## config.mk

```make
export PLATFORM = ihp-sg13g2
export DESIGN_NAME = pcs_multilane_sync_flat
export DESIGN_NICKNAME = d
export VERILOG_FILES = /design/src/rtl/pcs_sync_pkg.sv /design/src/rtl/pcs_multilane_sync_if.sv /design/src/rtl/pcs_sync_lane.sv /design/src/rtl/pcs_multilane_sync.sv /design/src/flat_wrapper.sv
export SDC_FILE = /design/constraint.sdc
export NUM_CORES = 1
export LEC_CHECK = 0
export BUFFER_PORTS_ARGS = -buffer_cell sg13g2_buf_4
export CAP_MARGIN = 20
export CORE_UTILIZATION = 54
export DETAILED_ROUTE_END_ITERATION = 8
export GPL_ROUTABILITY_DRIVEN = 0
export PLACE_DENSITY = 0.85
export SYNTH_ARGS = -nofsm -noshare
export SYNTH_HDL_FRONTEND = slang
export SYNTH_SLANG_ARGS = --single-unit
```

## constraint.sdc

```tcl
create_clock -name GTX_CLK -period 2 [get_ports GTX_CLK]
set_clock_uncertainty 0.1 [all_clocks]
set_input_delay 0.3 -clock GTX_CLK [delete_from_list [all_inputs] [get_ports GTX_CLK]]
set_output_delay 0.3 -clock GTX_CLK [all_outputs]
set_load 0.02 [all_outputs]
```

## src/rtl/pcs_sync_pkg.sv

```systemverilog
// Shared definitions for the multi-lane code-group synchronizer:
// FSM state encodings and the 7-bit comma patterns.
package pcs_sync_pkg;

  typedef enum logic [1:0] {
    LOSS      = 2'd0,
    COMMA_DET = 2'd1,
    ACQUIRE   = 2'd2,
    SYNC      = 2'd3
  } sync_state_t;

  localparam logic [6:0] COMMA_P = 7'b0011111;
  localparam logic [6:0] COMMA_N = 7'b1100000;

  // A comma is identified on the first seven bits (abcdeif) of the code-group.
  function automatic logic is_comma(input logic [9:0] cg);
    return (cg[9:3] == COMMA_P) || (cg[9:3] == COMMA_N);
  endfunction

endpackage

```

## src/rtl/pcs_multilane_sync_if.sv

```systemverilog
// Bundle of the per-lane receive-side signals between the decoder,
// the synchronizer and the Receive FSM.
interface pcs_multilane_sync_if #(
  parameter int LANES = 4,
  parameter int CNT_W = 8
);
  logic [LANES-1:0]       lane_en;
  logic [LANES*10-1:0]    rx_code_group;
  logic [LANES-1:0]       rx_cg_err;
  logic                   los_clr;
  logic [LANES*10-1:0]    SUDI;
  logic [LANES-1:0]       rx_even;
  logic [LANES-1:0]       sync_status;
  logic                   all_sync;
  logic [LANES*CNT_W-1:0] los_count;

  modport master (
    output lane_en, rx_code_group, rx_cg_err, los_clr,
    input  SUDI, rx_even, sync_status, all_sync, los_count
  );

  modport slave (
    input  lane_en, rx_code_group, rx_cg_err, los_clr,
    output SUDI, rx_even, sync_status, all_sync, los_count
  );
endinterface

```

## src/rtl/pcs_sync_lane.sv

```systemverilog
// One lane of code-group synchronization: sync FSM, comma/bad/good counters,
// the registered SUDI path and a saturating loss-of-sync event counter.
module pcs_sync_lane
  import pcs_sync_pkg::*;
#(
  parameter int COMMA_REQ = 3,
  parameter int GOOD_RUN  = 4,
  parameter int BAD_MAX   = 4,
  parameter int CNT_W     = 8
) (
  input  logic             i_clk,
  input  logic             i_rst_n,
  input  logic             i_en,
  input  logic [9:0]       i_cg,
  input  logic             i_err,
  input  logic             i_los_clr,
  output logic [9:0]       o_sudi,
  output logic             o_rx_even,
  output logic             o_sync,
  output logic [CNT_W-1:0] o_los_count
);

  localparam int CW = $clog2(COMMA_REQ + 1);
  localparam int BW = $clog2(BAD_MAX + 1);
  localparam int GW = $clog2(GOOD_RUN + 1);

  localparam logic [CW-1:0] C_ONE = CW'(1);
  localparam logic [CW-1:0] C_REQ = CW'(COMMA_REQ);
  localparam logic [BW-1:0] B_ONE = BW'(1);
  localparam logic [BW-1:0] B_MAX = BW'(BAD_MAX);
  localparam logic [GW-1:0] G_ONE = GW'(1);
  localparam logic [GW-1:0] G_RUN = GW'(GOOD_RUN);

  sync_state_t      r_state, w_state_next;
  logic             r_rx_even, w_rx_even_next;
  logic [CW-1:0]    r_comma_cnt, w_comma_cnt_next;
  logic [BW-1:0]    r_bad_cnt, w_bad_cnt_next;
  logic [GW-1:0]    r_good_cnt, w_good_cnt_next;
  logic [9:0]       r_sudi;
  logic [CNT_W-1:0] r_los_count;
  logic             w_los_inc;

  logic          w_comma, w_pos_even, w_cgbad, w_data;
  logic [CW-1:0] w_comma_inc;
  logic [BW-1:0] w_bad_inc, w_bad_dec;
  logic [GW-1:0] w_good_inc;

  assign w_comma     = is_comma(i_cg);
  assign w_pos_even  = ~r_rx_even;
  assign w_cgbad     = i_err | (w_comma & ~w_pos_even);
  assign w_data      = ~w_comma & ~i_err;
  assign w_comma_inc = r_comma_cnt + C_ONE;
  assign w_bad_inc   = r_bad_cnt + B_ONE;
  assign w_bad_dec   = r_bad_cnt - B_ONE;
  assign w_good_inc  = r_good_cnt + G_ONE;

  always_comb begin
    w_state_next     = r_state;
    w_rx_even_next   = ~r_rx_even;
    w_comma_cnt_next = r_comma_cnt;
    w_bad_cnt_next   = r_bad_cnt;
    w_good_cnt_next  = r_good_cnt;
    w_los_inc        = 1'b0;

    unique case (r_state)
      LOSS: begin
        if (w_comma) begin
          w_state_next     = COMMA_DET;
          w_rx_even_next   = 1'b1;
          w_comma_cnt_next = C_ONE;
        end
      end
      COMMA_DET: begin
        w_rx_even_next = 1'b0;
        if (w_data && (r_comma_cnt == C_REQ)) begin
          w_state_next    = SYNC;
          w_bad_cnt_next  = '0;
          w_good_cnt_next = '0;
        end else if (w_data) begin
          w_state_next = ACQUIRE;
        end else begin
          w_state_next = LOSS;
        end
      end
      ACQUIRE: begin
        if (w_comma && w_pos_even && !i_err) begin
          w_state_next     = COMMA_DET;
          w_comma_cnt_next = w_comma_inc;
        end else if (!w_data) begin
          w_state_next = LOSS;
        end
      end
      SYNC: begin
        if (w_cgbad) begin
          w_bad_cnt_next  = w_bad_inc;
          w_good_cnt_next = '0;
          if (w_bad_inc == B_MAX) begin
            w_state_next = LOSS;
            w_los_inc    = 1'b1;
          end
        end else if (r_bad_cnt != '0) begin
          // A full run of good code-groups forgives one outstanding bad one.
          if (w_good_inc == G_RUN) begin
            w_bad_cnt_next  = w_bad_dec;
            w_good_cnt_next = '0;
          end else begin
            w_good_cnt_next = w_good_inc;
          end
        end else begin
          w_good_cnt_next = '0;
        end
      end
      default: w_state_next = LOSS;
    endcase

    // A disabled lane parks in LOSS and is not reported as a loss event.
    if (!i_en) begin
      w_state_next     = LOSS;
      w_rx_even_next   = ~r_rx_even;
      w_comma_cnt_next = '0;
      w_bad_cnt_next   = '0;
      w_good_cnt_next  = '0;
      w_los_inc        = 1'b0;
    end
  end

  always_ff @(posedge i_clk) begin
    if (!i_rst_n) begin
      r_state     <= LOSS;
      r_rx_even   <= 1'b0;
      r_comma_cnt <= '0;
      r_bad_cnt   <= '0;
      r_good_cnt  <= '0;
      r_sudi      <= '0;
      r_los_count <= '0;
    end else begin
      r_state     <= w_state_next;
      r_rx_even   <= w_rx_even_next;
      r_comma_cnt <= w_comma_cnt_next;
      r_bad_cnt   <= w_bad_cnt_next;
      r_good_cnt  <= w_good_cnt_next;
      r_sudi      <= i_cg;
      if (i_los_clr) begin
        r_los_count <= '0;
      end else if (w_los_inc && (r_los_count != '1)) begin
        r_los_count <= r_los_count + 1'b1;
      end
    end
  end

  assign o_sudi      = r_sudi;
  assign o_rx_even   = r_rx_even;
  assign o_sync      = (r_state == SYNC);
  assign o_los_count = r_los_count;

endmodule

```

## src/rtl/pcs_multilane_sync.sv

```systemverilog
// Multi-lane code-group synchronizer: independent per-lane sync FSMs plus an
// aggregate link flag over the enabled lanes.
module pcs_multilane_sync
  import pcs_sync_pkg::*;
#(
  parameter int LANES     = 4,
  parameter int COMMA_REQ = 3,
  parameter int GOOD_RUN  = 4,
  parameter int BAD_MAX   = 4,
  parameter int CNT_W     = 8
) (
  input  logic                 GTX_CLK,
  input  logic                 mr_main_reset,
  pcs_multilane_sync_if.slave  io_bus
);

  logic [LANES*10-1:0]    w_sudi;
  logic [LANES-1:0]       w_rx_even;
  logic [LANES-1:0]       w_sync;
  logic [LANES*CNT_W-1:0] w_los_count;

  generate
    for (genvar gi = 0; gi < LANES; gi++) begin : g_lane
      pcs_sync_lane #(
        .COMMA_REQ (COMMA_REQ),
        .GOOD_RUN  (GOOD_RUN),
        .BAD_MAX   (BAD_MAX),
        .CNT_W     (CNT_W)
      ) u_lane (
        .i_clk       (GTX_CLK),
        .i_rst_n     (mr_main_reset),
        .i_en        (io_bus.lane_en[gi]),
        .i_cg        (io_bus.rx_code_group[gi*10 +: 10]),
        .i_err       (io_bus.rx_cg_err[gi]),
        .i_los_clr   (io_bus.los_clr),
        .o_sudi      (w_sudi[gi*10 +: 10]),
        .o_rx_even   (w_rx_even[gi]),
        .o_sync      (w_sync[gi]),
        .o_los_count (w_los_count[gi*CNT_W +: CNT_W])
      );
    end
  endgenerate

  assign io_bus.SUDI        = w_sudi;
  assign io_bus.rx_even     = w_rx_even;
  assign io_bus.sync_status = w_sync;
  assign io_bus.los_count   = w_los_count;
  // Disabled lanes are ignored; with no lane enabled the link is reported down.
  assign io_bus.all_sync    = (|io_bus.lane_en) & (&(w_sync | ~io_bus.lane_en));

endmodule

```

## src/flat_wrapper.sv

```systemverilog
// flat-port wrapper written by rule: the top's interface ports become plain ports
module pcs_multilane_sync_flat import pcs_sync_pkg::*;
#(
  parameter int LANES     = 4,
  parameter int COMMA_REQ = 3,
  parameter int GOOD_RUN  = 4,
  parameter int BAD_MAX   = 4,
  parameter int CNT_W     = 8
)
  (GTX_CLK, mr_main_reset, io_bus_lane_en, io_bus_rx_code_group, io_bus_rx_cg_err, io_bus_los_clr, io_bus_SUDI, io_bus_rx_even, io_bus_sync_status, io_bus_all_sync, io_bus_los_count);
  pcs_multilane_sync_if #(.LANES(LANES), .CNT_W(CNT_W)) io_bus_i ();
  input  logic GTX_CLK;
  input  logic mr_main_reset;
  input wire logic [$bits(io_bus_i.lane_en)-1:0] io_bus_lane_en;
  input wire logic [$bits(io_bus_i.rx_code_group)-1:0] io_bus_rx_code_group;
  input wire logic [$bits(io_bus_i.rx_cg_err)-1:0] io_bus_rx_cg_err;
  input wire logic [$bits(io_bus_i.los_clr)-1:0] io_bus_los_clr;
  output wire logic [$bits(io_bus_i.SUDI)-1:0] io_bus_SUDI;
  output wire logic [$bits(io_bus_i.rx_even)-1:0] io_bus_rx_even;
  output wire logic [$bits(io_bus_i.sync_status)-1:0] io_bus_sync_status;
  output wire logic [$bits(io_bus_i.all_sync)-1:0] io_bus_all_sync;
  output wire logic [$bits(io_bus_i.los_count)-1:0] io_bus_los_count;
  assign io_bus_i.lane_en = io_bus_lane_en;
  assign io_bus_i.rx_code_group = io_bus_rx_code_group;
  assign io_bus_i.rx_cg_err = io_bus_rx_cg_err;
  assign io_bus_i.los_clr = io_bus_los_clr;
  assign io_bus_SUDI = io_bus_i.SUDI;
  assign io_bus_rx_even = io_bus_i.rx_even;
  assign io_bus_sync_status = io_bus_i.sync_status;
  assign io_bus_all_sync = io_bus_i.all_sync;
  assign io_bus_los_count = io_bus_i.los_count;
  pcs_multilane_sync #(.LANES(LANES), .COMMA_REQ(COMMA_REQ), .GOOD_RUN(GOOD_RUN), .BAD_MAX(BAD_MAX), .CNT_W(CNT_W)) u_core (.GTX_CLK(GTX_CLK), .mr_main_reset(mr_main_reset), .io_bus(io_bus_i));
endmodule
```

* Word level (Yosys, flattened, before mapping)
Cells that the tools add are included.
** Storage, ports and cells
- Flip-flop bits (word level) :: 116
- Input bits :: 51
- Output and inout bits :: 81
- Logic and storage cells :: 311
** Operators by class
- $add $sub $neg :: 20
- Equal/unequal tests :: 68
- Muxes and demuxes :: 104
- Bitwise gates (word level) :: 28
- Reductions and logical operators :: 63
** Operator list (number)
- $mux 3 :: 28
- $mux 2 :: 32
- $pmux 3 s2 :: 8
- $reduce_and 4->1 :: 9
- $add 8x1->8 const B :: 4
- $ne 8x8->1 const B :: 4
- $pmux 2 s4 :: 4
- $eq 7x5->1 const B :: 4
- $eq 7x7->1 const B :: 4
- $add 3x1->3 const B :: 8
- $eq 2x2->1 const B :: 12
- $eq 3x3->1 const B :: 8
- $mux 1 :: 24
- $ne 2x2->1 const B :: 12
- $ne 3x1->1 const B :: 8
- $logic_and 1x1->1 :: 16
- $ne 2x1->1 const B :: 8
- $pmux 2 s2 :: 4
- $reduce_and 2->1 :: 8
- $reduce_bool 2->1 :: 8
- $not 1->1 :: 13
- $ne 3x3->1 const B :: 4
- $reduce_and 3->1 :: 4
- $reduce_bool 3->1 :: 4
- other kinds (13) :: 45

* Depth between registers and ports, before layout
Gate-level depths: netlist of run 1.
- Depth in word-level cells :: 8
- Depth in mapped cells :: 9
- Depth with buffers taken out :: 7

* Cells and area by module
A second synthesis of run 1 with hierarchy kept.
** Second synthesis, totals
- Cells, all modules :: 663
- Area, all modules :: 11323.2 um^2
** By module, submodules not included
- pcs_sync_lane at u_core.g_lane[0].u_lane ... :: times used 2, cells each 166, area an instance 2817.6 um^2, seq. area each 1420.7 um^2
- pcs_sync_lane at u_core.g_lane[1].u_lane ... :: times used 2, cells each 162, area an instance 2801.4 um^2, seq. area each 1420.7 um^2
- pcs_multilane_sync :: times used 1, cells each 7, area an instance 85.3 um^2, seq. area each 0.0 um^2

* Least setup slack after synthesis of run 1
Ideal clock, no wire load.
- Path kind :: input-to-reg
- From :: input io_bus_rx_code_group[24]
- To :: register u_core.g_lane[2].u_lane.r_bad_cnt[2]
- Setup time :: 0.138 ns
- Data arrival time :: 1.212 ns
- Required time :: 1.762 ns
- Setup slack :: 0.550 ns
- Stages on the path :: 7
- Buffers on the path :: 1
- Path through :: nand4_1 > nor4_2 > or3_1 > buf_8 > mux2_2 > or3_1 > a221oi_1
** On the way
- Cells in the longest elaborated chain, start to end :: 7
- Elaborated cells on any way between the ends :: 14
- Classes of those cells :: eq/ne (5); mux (2); bitwise (4); reduce/logical (3)
** RTL lines
- from (decl) :: RTL line flat_wrapper.sv:15 : input wire logic [$bits(io_bus_i.rx_code_group)-1:0] io_bus_rx_code_group;
- $eq 7x5->1 / $eq 7x7->1 (equally long branches) :: RTL line pcs_sync_pkg.sv:17 : return (cg[9:3] == COMMA_P) || (cg[9:3] == COMMA_N);
- $logic_or 1x1->1 * :: RTL line pcs_sync_pkg.sv:17
- $not 1->1 :: RTL line pcs_sync_lane.sv:51 : assign w_data = ~w_comma & ~i_err;
- $and 1x1->1 :: RTL line pcs_sync_lane.sv:51
- $logic_and 1x1->1 :: RTL line pcs_sync_lane.sv:75 : if (w_data && (r_comma_cnt == C_REQ)) begin
- $ne 2x2->1 (no line)
- $reduce_and 4->1 (no line)
- to (signal assigned) :: RTL line pcs_sync_lane.sv:140 : r_bad_cnt <= w_bad_cnt_next;
- to (decl) :: RTL line pcs_sync_lane.sv:37 : logic [BW-1:0] r_bad_cnt, w_bad_cnt_next;
Every way passes the cells marked *; elsewhere a longest branch is shown, timed or not.
A chain may end at the register's enable or synchronous reset.

* Worst setup path after layout of run 1
- From :: input io_bus_rx_code_group[15]
- To :: register u_core.g_lane[1].u_lane.r_los_count[4]
** On the way
- Cells in the longest elaborated chain, start to end :: 8
- Elaborated cells on any way between the ends :: 9
- Classes of those cells :: eq/ne (2); mux (3); bitwise (2); reduce/logical (2)
** RTL lines
- $eq 7x5->1 / $eq 7x7->1 (equally long branches) :: RTL line pcs_sync_pkg.sv:17
- $logic_or 1x1->1 * :: RTL line pcs_sync_pkg.sv:17
- $and 1x1->1 * :: RTL line pcs_sync_lane.sv:50 : assign w_cgbad = i_err | (w_comma & ~w_pos_even);
- $or 1x1->1 * :: RTL line pcs_sync_lane.sv:50
- $mux 1 * :: RTL line pcs_sync_lane.sv:94 : if (w_cgbad) begin
- $mux 1 * :: RTL line pcs_sync_lane.sv:65 : unique case (r_state)
- $mux 1 * :: RTL line pcs_sync_lane.sv:117 : if (!i_en) begin
- $logic_and 1x1->1 * :: RTL line pcs_sync_lane.sv:145 : end else if (w_los_inc && (r_los_count != '1)) begin
- to (signal assigned) :: RTL line pcs_sync_lane.sv:146 : r_los_count <= r_los_count + 1'b1;
- to (decl) :: RTL line pcs_sync_lane.sv:40 : logic [CNT_W-1:0] r_los_count;
Marked as above.

==> flow_metrics.py, run 1 <==
metrics = {
    "min_path": {
        "hold_path.class": "in -> reg",
    },
    "sta": {
        "period_share_pct": 91.2,
        "hold_viol_final": 0,
        "slew_violations": 0,
        "worst_slew_pin_slew_ns": 0.336,
        "fin_crit_ns": 1.82,
        "tns_ns": 0,
        "max_freq_mhz": 548,
        "setup_viol": 0,
        "relSlewSlack_pct": 86.6,
        "rsz0062_at_grt": "no",
        "drv_fanout": 1,
    },
    "global_routing": {
        "grt_max_degree": 17,
        "overflow": 0,
        "grt_pass1_vias": 5871,
        "track_usage_pct": 10.9,
        "grt_pass1_wl_mm": 40.3,
        "antenna_found_initial": 0,
    },
    "routing": {
        "firstDrtPassIters": 5,
        "drc_errors": 0,
        "ant_nets": 0,
        "num_vias": 5796,
        "totalWireLength_mm": 25.9,
        "wl_per_cell_um": 25.9,
        "drtIter0Drc": 404,
        "via_per_inst": 5.80,
    },
    "critical_path": {
        "arrival_ns": 1.96,
        "criticalPathCategory": "in -> reg",
        "crit_path_max_fanout": 8,
        "startpoint_type": "input pin",
        "cp-end-kind": "register",
        "worstPathRequired_ns": 2.14,
    },
    "power_and_ir_drop": {
        "p_leak_nw": 414,
        "power_density_nw_per_um2": 434,
        "p_total_mw": 6.89,
        "vdd_drop_max_uv": 5900,
    },
    "synth": {
        "yosysUniqueCellTypes": 39,
        "synth_area_um2": 11200,
        "ys_ff_latch": 116,
        "synthXorXnorAreaFrac_pct": 3.23,
        "synth_comb_area_leader": "simple AND/OR/NAND/NOR gates",
        "synth_seq_area_share_pct": 50.5,
        "synth_warnings": 1,
        "synthMuxAreaShare_pct": 1.97,
        "yosys.area_share.simple_pct": 29.4,
        "avgSynthCellArea_um2": 16.5,
        "ys.flop_type": "dfrbpq_1",
        "syn_inst": 681,
        "synth_compound_area_share_pct": 8.87,
    },
    "clock_network": {
        "root_buffer": "buf_8",
        "clk_path_buf_depth": 3,
        "cts_tree": "built",
        "path_clk_slew_ns": 0.02,
        "ctsResizeCount": 0,
        "htree_levels": 5,
        "numCtsBuffers": 49,
        "cts_sinks": 116,
        "clk_latency_ns": 0.36,
    },
    "final_layout": {
        "fillCellCount": 762,
        "drive_gt1_share_pct": 19.8,
        "nNetsFinal": 1041,
        "syn_to_final_growth_pct": 40.9,
        "num_antenna_cells": 0,
    },
    "die": {
        "core_um2": 20100,
        "num_io_pins": 132,
        "die_width_um": 179,
        "tap_cells": 0,
        "design.die.area_um2": 32200,
        "rows": 37,
        "initial_core_util_pct": 55.9,
        "die_y_um": 179,
    },
    "status": {
        "status": "complete, but fails checks",
        "violations": "max-fanout violations",
    },
    "place": {
        "portBuffers": 131,
        "dp_hpwl_mm": 18.0,
    },
    "job": {
        "max_cap_violations": 0,
    },
}
==> stage by stage <==
step	utilization, %	std cells	hold slack [ns]	setup WS, ns	area (um2)
3_3_place_gp	67.8	900	0.164	0.344	13600
5_1_grt	78.7	1000	0.000295	0.0955	15900
6_report	78.7	1000	0.0171	0.175	15900
3_5_place_dp	67.8	900	0.167	0.287	13600
2_1_floorplan	-	796	0.151	0.550	12100
4_1_cts	78.6	999	0.000545	0.291	15800
==> critical path, stage by stage <==
cell and delay [ns]:
dlygate4sd3_1 0.36, buf_4 0.08, nor4_1 0.28, and4_1 0.24, nor3_1 0.10, buf_1 0.18, nor4_1 0.23, xnor2_1 0.14
nor2_1 0.05
==> synth_stat cells (2+ instances only) <==
master    count  area (um2)
buf_1        30         218
nand2_1      45         327
nor2_1       67         486
xor2_1       10         145
and3_1       11         140
buf_8         2        47.2
mux2_1       10         181
xnor2_1      15         218
mux2_2        2        39.9
nor4_1       21         229
nand2b_1     18         163
a21oi_1      38         345
dfrbpq_1    116        5680
or2_1        12         109
nand2_2       3        32.7
nand4_1      18         196
buf_4         7         102
inv_1        26         142
inv_2         3        21.8
or4_1         5        72.6
buf_2         9        81.6
nor4_2        6         131
nand3_1      10        90.7
nand3b_1      7        88.9
and2_1       56         508
a22oi_1      10         108
o21ai_1      35         318
nor2b_1      18         163
nor3_1       31         281
a21o_1        3        38.1
and4_1       11         160
a221oi_1     12         174
or3_1         8         102
==> power breakdown <==
| part | total [mW] | switching [mW] | internal [mW] |
|---|---|---|---|
| sequential | 3.20 | 0.0158 | 3.19 |
| combinational | 0.342 | 0.171 | 0.171 |
| clock | 3.34 | 0.956 | 2.38 |
| total | 6.89 | 1.14 | 5.74 |
==> layout by cell type, fill, tap and decap left out, types with 22 or more instances in the layout <==
| cell | instances |
|---|---|
| nor2_1 | 67 |
| dlygate4sd3_1 | 39 |
| buf_8 | 33 |
| buf_4 | 131 |
| dfrbpq_1 | 116 |
| nand2_1 | 45 |
| a21oi_1 | 38 |
| inv_1 | 38 |
| tiehi | 116 |
| o21ai_1 | 35 |
| and2_1 | 56 |
| nor3_1 | 31 |
| buf_1 | 22 |
==> cell type report <==
class                   instances  area, um2  share of cell area [%]
flip-flops and latches        116       5680                    35.8
multi-input cells             485       4890                    30.8
repair buffers                193       2710                    17.1
clock buffers                  49       1500                    9.49
tie cells                     116        842                    5.31
inverters                      29        163                    1.03
clock inverters                12       65.3                   0.412
==> cells by family (layout without fill, tap and decap cells) <==
logic type	after synthesis	count (layout)
DFF	116	116
AOI/OAI and AO/OA	99	99
muxes	12	12
buffers and inverters	79	283
and+or+nand+nor	349	349
xor gates and xnor gates	25	25
other	1	116
==> flip-flops by register name (all words and copies together), names as in the netlist <==
signal                            flops
u_core.g_lane.u_lane.o_rx_even        4
u_core.g_lane.u_lane.r_state          8
u_core.g_lane.u_lane.o_sudi          40
u_core.g_lane.u_lane.r_comma_cnt      8
u_core.g_lane.u_lane.o_los_count     32
u_core.g_lane.u_lane.r_bad_cnt       12
u_core.g_lane.u_lane.r_good_cnt      12
==> what timing repair did <==
action	in CTS	in global routing
hold buffers	38	1
hold endpoints to repair	38	1
setup buffers	0	0
endpoints found under the setup margin	0	0
==> final timing paths <==
path,start,cells after the start,end,slack (ns)
hold reg to reg,u_core.g_lane[2].u_lane.r_good_cnt[2],2,u_core.g_lane[2].u_lane.r_good_cnt[2],0.18
setup / recovery,io_bus_rx_code_group[15],9,u_core.g_lane[1].u_lane.o_los_count[4],0.18
setup reg to reg,u_core.g_lane[0].u_lane.o_rx_even,7,u_core.g_lane[0].u_lane.r_state[0],0.45
hold / removal,io_bus_rx_code_group[17],2,u_core.g_lane[1].u_lane.o_sudi[7],0.02
==> routing by layer <==
layer   track usage [%]  vias up  wire length (um)
Metal1                -     2957                 -
Metal2             28.5     2629             13900
Metal3             16.1      206             10900
Metal4            0.505        4              1120
Metal5                0        -                14
Note: power is estimated with default switching activity, not from simulation.
==> inputs of run 2 (changes only) <==
- GPL_TIMING_DRIVEN: default -> 0
==> run 2 against run 1 <==
Sequential power about the same. Hold slack improved by 0.0051 ns. Core utilization is 2.1 points higher. Final area up 2.7%. Register-to-register slack worse by 0.10 ns. Non-clock buffer count increased by 43. The run still ends with max-fanout violations unresolved.
==> flow_metrics.py, run 2 (synthesis gave the netlist of run 1 again) <==
metrics = {
    "global_routing": {
        "grt_pass1_vias": 5984,
        "track_usage_pct": 11.0,
        "antenna_found_initial": 0,
        "grt_max_degree": 17,
        "overflow": 0,
        "grt_pass1_wl_mm": 40.6,
    },
    "sta": {
        "relSlewSlack_pct": 88.0,
        "period_share_pct": 93.8,
        "slew_violations": 0,
        "hold_viol_final": 0,
        "max_freq_mhz": 533,
        "rsz0062_at_grt": "no",
        "tns_ns": 0,
        "worst_slew_pin_slew_ns": 0.301,
        "fin_crit_ns": 1.88,
        "drv_fanout": 1,
        "setup_viol": 0,
    },
    "routing": {
        "totalWireLength_mm": 26.1,
        "wl_metal4_mm": 1.06,
        "metal2_length_mm": 14.2,
        "ant_nets": 0,
        "drc_errors": 0,
        "firstDrtPassIters": 5,
        "wl_per_cell_um": 25.0,
        "via_per_inst": 5.70,
        "num_vias": 5943,
        "metal3_length_mm": 10.9,
        "drtIter0Drc": 382,
    },
    "die": {
        "rows": 37,
        "core_um2": 20100,
        "design.die.area_um2": 32200,
        "tap_cells": 0,
        "die_width_um": 179,
        "initial_core_util_pct": 55.9,
        "die_y_um": 179,
        "num_io_pins": 132,
    },
    "clock_network": {
        "cts_setup_buffers": 0,
        "clk_latency_ns": 0.36,
        "clk_path_buf_depth": 3,
        "cts_tree": "built",
        "htree_levels": 5,
        "path_clk_slew_ns": 0.02,
        "numCtsBuffers": 49,
        "root_buffer": "buf_8",
        "cts_sinks": 116,
    },
    "final_layout": {
        "final_common_cell": "buf_4",
        "fillCellCount": 779,
        "num_antenna_cells": 0,
        "syn_to_final_growth_pct": 44.7,
        "drive_gt1_share_pct": 20.4,
        "largest_reg_flops": 40,
        "instances_no_fill": 1043,
        "nNetsFinal": 1084,
        "mostFrequentLayoutCells": "135 x buf_4, 116 x dfrbpq_1, 116 x tiehi",
    },
    "critical_path": {
        "worstPathRequired_ns": 1.60,
        "path_cells": "buf_4 -> buf_1 -> nand2_2 -> inv_2 -> nand2_1 -> o21ai_1 -> and3_1 -> buf_4",
        "slowest_stage": "dfrbpq_1",
        "arrival_ns": 1.48,
        "criticalPathCategory": "reg -> out",
        "crit_path_max_fanout": 8,
        "startpoint_type": "register",
        "cp-end-kind": "output port",
        "slowest_delay_ns": 0.17,
        "cp_common_cell": "buf_4",
    },
    "power_and_ir_drop": {
        "power_density_nw_per_um2": 425,
        "vdd_drop_max_uv": 9370,
        "p_leak_nw": 383,
    },
    "status": {
        "status": "complete, but fails checks",
        "violations": "max-fanout violations",
    },
    "place": {
        "portBuffers": 128,
        "dp_hpwl_mm": 18.3,
        "dp_cells": 944,
    },
    "min_path": {
        "hold_path.class": "in -> reg",
    },
    "job": {
        "max_cap_violations": 0,
    },
}
## run 2: cell types whose count changed in the layout (fill, tap and decap cells not counted)
cell           previous run  this run
buf_1                    22        50
buf_16                   16        17
buf_2                     1         9
buf_4                   131       135
buf_8                    33        35
dlygate4sd2_1             0         1
dlygate4sd3_1            39        38
## run 2: final timing paths
| check | from | end | slack (ns) | cells after the start |
|---|---|---|---|---|
| worst max-delay path | u_core.g_lane[0].u_lane.r_state[1] | io_bus_all_sync | 0.12 | 8 |
| worst min-delay path | io_bus_rx_code_group[38] | u_core.g_lane[3].u_lane.o_sudi[8] | 0.02 | 2 |
| worst max register to register | u_core.g_lane[3].u_lane.o_rx_even | u_core.g_lane[3].u_lane.o_los_count[3] | 0.35 | 9 |
| worst min register to register | u_core.g_lane[3].u_lane.r_good_cnt[2] | u_core.g_lane[3].u_lane.r_good_cnt[2] | 0.18 | 2 |
## run 2: worst max-delay path: cells and delay by family, from the launching register on
kind | cells | cell delay (ns)
buffers and inverters | 4 | 0.45
flip-flops | 1 | 0.17
AND/OR/NAND/NOR | 3 | 0.42
AO/OA/AOI/OAI | 1 | 0.08
## run 2: layer usage
| layer | share of wire [%] | global-route usage (%) | up-vias |
|---|---|---|---|
| Metal2 | 54 | 29.1 | 2720 |
| Metal5 | 0 | 0 | - |
| Metal4 | 4.0 | 0.295 | 0 |
| Metal3 | 42 | 16.1 | 185 |
| Metal1 | - | - | 3038 |
## run 2: cell type report
cell class,count,area (um2),area share [%]
Buffer,50,508,3.12
Tie cell,116,842,5.17
Multi-Input combinational cell,485,4890,30.0
Sequential cell,116,5680,34.9
Clock buffer,49,1500,9.24
Timing Repair Buffer,186,2620,16.1
Clock inverter,12,65.3,0.401
Inverter,29,163,1.00
## run 2: stage by stage
| stage | hold WS [ns] | power, mW | util [%] | setup slack [ns] | cell area (um2) |
|---|---|---|---|---|---|
| finish | 0.0221 | 6.93 | 80.8 | 0.125 | 16300 |
| global route | 0.00928 | 7.09 | 80.8 | 0.0157 | 16300 |
| CTS | 0.00628 | 6.91 | 80.8 | 0.112 | 16300 |
| detailed placement | 0.169 | 3.53 | 69.9 | 0.201 | 14100 |
| global placement | 0.164 | 3.51 | 69.2 | 0.362 | 13900 |
| floorplan | 0.151 | 3.36 | - | 0.550 | 12100 |
## run 2: power breakdown
part / internal [mW] / total, mW / switching [mW]
clock: 2.38 / 3.36 / 0.973
sequential: 3.19 / 3.20 / 0.0156
combinational: 0.184 / 0.364 / 0.180
total: 5.76 / 6.93 / 1.17
## run 2: timing repair
item                       in CTS  in global routing
gates resized for setup         0                  0
hold buffers                   38                  0
setup endpoints to repair       0                  0
hold endpoints to repair       38                  0
==> inputs of run 3 (changes only) <==
- CORE_MARGIN: default -> 20
- CORE_UTILIZATION: 54 -> 60
- CTS_CLUSTER_SIZE: default -> 5
- PLACE_DENSITY: 0.85 -> 0.92
==> run 3 against run 2 <==
The run still ends with max-fanout violations unresolved. Global-route usage increased by 1.5 points. Clock power decreased by 42%. Critical endpoint is now u_core.g_lane[2].u_lane.o_los_count[7]. Critical path depth increased by 3. Non-clock buffer count increased by 7. Largest power group is now registers. Core utilization increased by 6.4 points.
==> flow_metrics.py, run 3 (synthesis gave the netlist of run 1 again) <==
metrics = {
    "place": {
        "placed_cell_area_um2": 14100,
        "pre_cts_ws_ns": 0.144,
        "dp_hpwl_mm": 19.3,
        "portBuffers": 128,
    },
    "sta": {
        "period_share_pct": 95.3,
        "max_freq_mhz": 525,
        "setup_viol": 0,
        "fin_crit_ns": 1.91,
        "drv_fanout": 1,
        "slew_violations": 0,
        "rsz0062_at_grt": "no",
        "relSlewSlack_pct": 87.6,
        "worst_slew_pin_slew_ns": 0.311,
        "hold_viol_final": 0,
        "tns_ns": 0,
        "setup_ws_ns": 0.0944,
    },
    "die": {
        "tap_cells": 0,
        "initial_core_util_pct": 62.4,
        "num_io_pins": 132,
        "die_width_um": 177,
        "core_um2": 18000,
        "die_y_um": 177,
        "design.die.area_um2": 31300,
        "rows": 35,
    },
    "min_path": {
        "min_to": "u_core.g_lane[3].u_lane.r_state[1]",
        "hold_path.class": "in -> reg",
        "whs_path_depth": 3,
        "hold_path.startpoint": "io_bus_rx_cg_err[3]",
    },
    "critical_path": {
        "r2r_end": "u_core.g_lane[2].u_lane.o_los_count[7]",
        "startpoint_type": "input pin",
        "crit_path_max_fanout": 8,
        "arrival_ns": 2.11,
        "criticalPathCategory": "in -> reg",
        "r2r_cells": 9,
        "rrSetupSlack_ns": 0.33,
        "cp-end-kind": "register",
        "worstPathRequired_ns": 2.20,
        "rr_startpoint": "u_core.g_lane[2].u_lane.o_rx_even",
    },
    "final_layout": {
        "fillCellCount": 562,
        "stdcell_area_um2": 15700,
        "final_common_cell": "buf_4",
        "drive_gt1_share_pct": 20.5,
        "nNetsFinal": 1091,
        "syn_to_final_growth_pct": 39.8,
        "mostFrequentLayoutCells": "168 x buf_4, 116 x dfrbpq_1, 116 x tiehi",
        "utilization_pct": 87.2,
        "num_antenna_cells": 0,
        "largest_reg_flops": 40,
    },
    "clock_network": {
        "clk_latency_ns": 0.43,
        "htree_levels": 5,
        "numCtsBuffers": 49,
        "cts_sinks": 116,
        "root_buffer": "buf_4",
        "path_clk_slew_ns": 0.04,
        "clk_path_buf_depth": 3,
        "cts_tree": "built",
    },
    "routing": {
        "via_per_inst": 6.07,
        "totalWireLength_mm": 29.1,
        "firstDrtPassIters": 4,
        "wl_per_cell_um": 27.7,
        "ant_nets": 0,
        "num_vias": 6369,
        "drc_errors": 0,
        "drtIter0Drc": 566,
    },
    "power_and_ir_drop": {
        "p_leak_nw": 285,
        "power_density_nw_per_um2": 352,
        "p_total_mw": 5.54,
        "vdd_drop_max_uv": 5390,
    },
    "global_routing": {
        "grt_pass1_wl_mm": 44.4,
        "grt_pass1_vias": 6209,
        "antenna_found_initial": 0,
        "overflow": 0,
        "track_usage_pct": 12.5,
        "grt_max_degree": 17,
    },
    "status": {
        "status": "complete, but fails checks",
        "violations": "max-fanout violations",
    },
    "job": {
        "max_cap_violations": 0,
    },
}
## run 3: cell types whose count changed in the layout (fill, tap and decap cells not counted), sizes merged
cell	delta
buf	+2
dlygate4sd3	+5
## run 3: stage by stage
stage	hold slack, ns	instances
detailed placement	0.171	944
finish	0.0263	1050
CTS	0.0246	1048
global placement	0.166	924
floorplan	0.151	796
global route	0.00770	1050
## run 3: worst max path at each step
stage                                       startpoint                                     end  slack (ns)  depth (start not counted)
finish                        io_bus_rx_code_group[24]  u_core.g_lane[2].u_lane.o_los_count[7]        0.09                         11
global route        u_core.g_lane[1].u_lane.r_state[0]                         io_bus_all_sync        0.04                          6
CTS                 u_core.g_lane[0].u_lane.r_state[1]                         io_bus_all_sync        0.11                          8
detailed placement            io_bus_rx_code_group[24]  u_core.g_lane[2].u_lane.o_los_count[7]        0.14                         10
global placement              io_bus_rx_code_group[24]    u_core.g_lane[2].u_lane.r_bad_cnt[2]        0.39                          8
floorplan                     io_bus_rx_code_group[24]    u_core.g_lane[2].u_lane.r_bad_cnt[2]        0.55                          7
## run 3: worst max-delay path: stages
cell and delay (ns):
dlygate4sd3_1 0.37, buf_4 0.11, nand4_1 0.19, nor4_2 0.17, or3_1 0.14, buf_8 0.09, buf_16 0.07, buf_1 0.18
nand4_1 0.21, o21ai_1 0.15, nor2b_1 0.12
## run 3: area by class of cell
class | instances | area [um2] | area share [%]
sequential | 116 | 5680 | 36.1
multi-input combinational | 485 | 4890 | 31.1
timing repair buffer | 193 | 2720 | 17.3
clock buffer | 49 | 856 | 5.44
tie | 116 | 842 | 5.35
buffer | 50 | 508 | 3.23
inverter | 29 | 163 | 1.04
clock inverter | 12 | 65.3 | 0.415
## run 3: power by group
| part | total (mW) | internal, mW | switching [mW] |
|---|---|---|---|
| Clock | 1.96 | 1.20 | 0.757 |
| Combinational | 0.380 | 0.189 | 0.191 |
| Sequential | 3.20 | 3.18 | 0.0164 |
| Total | 5.54 | 4.57 | 0.964 |
## run 3: per-layer routing
layer	GRT usage, %	wire length [um]	vias up
Metal1	-	-	3053
Metal2	34.7	15600	2979
Metal3	17.0	11700	329
Metal4	0.774	1800	8
Metal5	0	17	-
## run 3: repair_timing
item,in CTS,in global routing
setup buffers,0,2
setup endpoints to repair,0,1
hold endpoints to repair,43,0
hold buffers,43,0
gates resized for setup,0,2
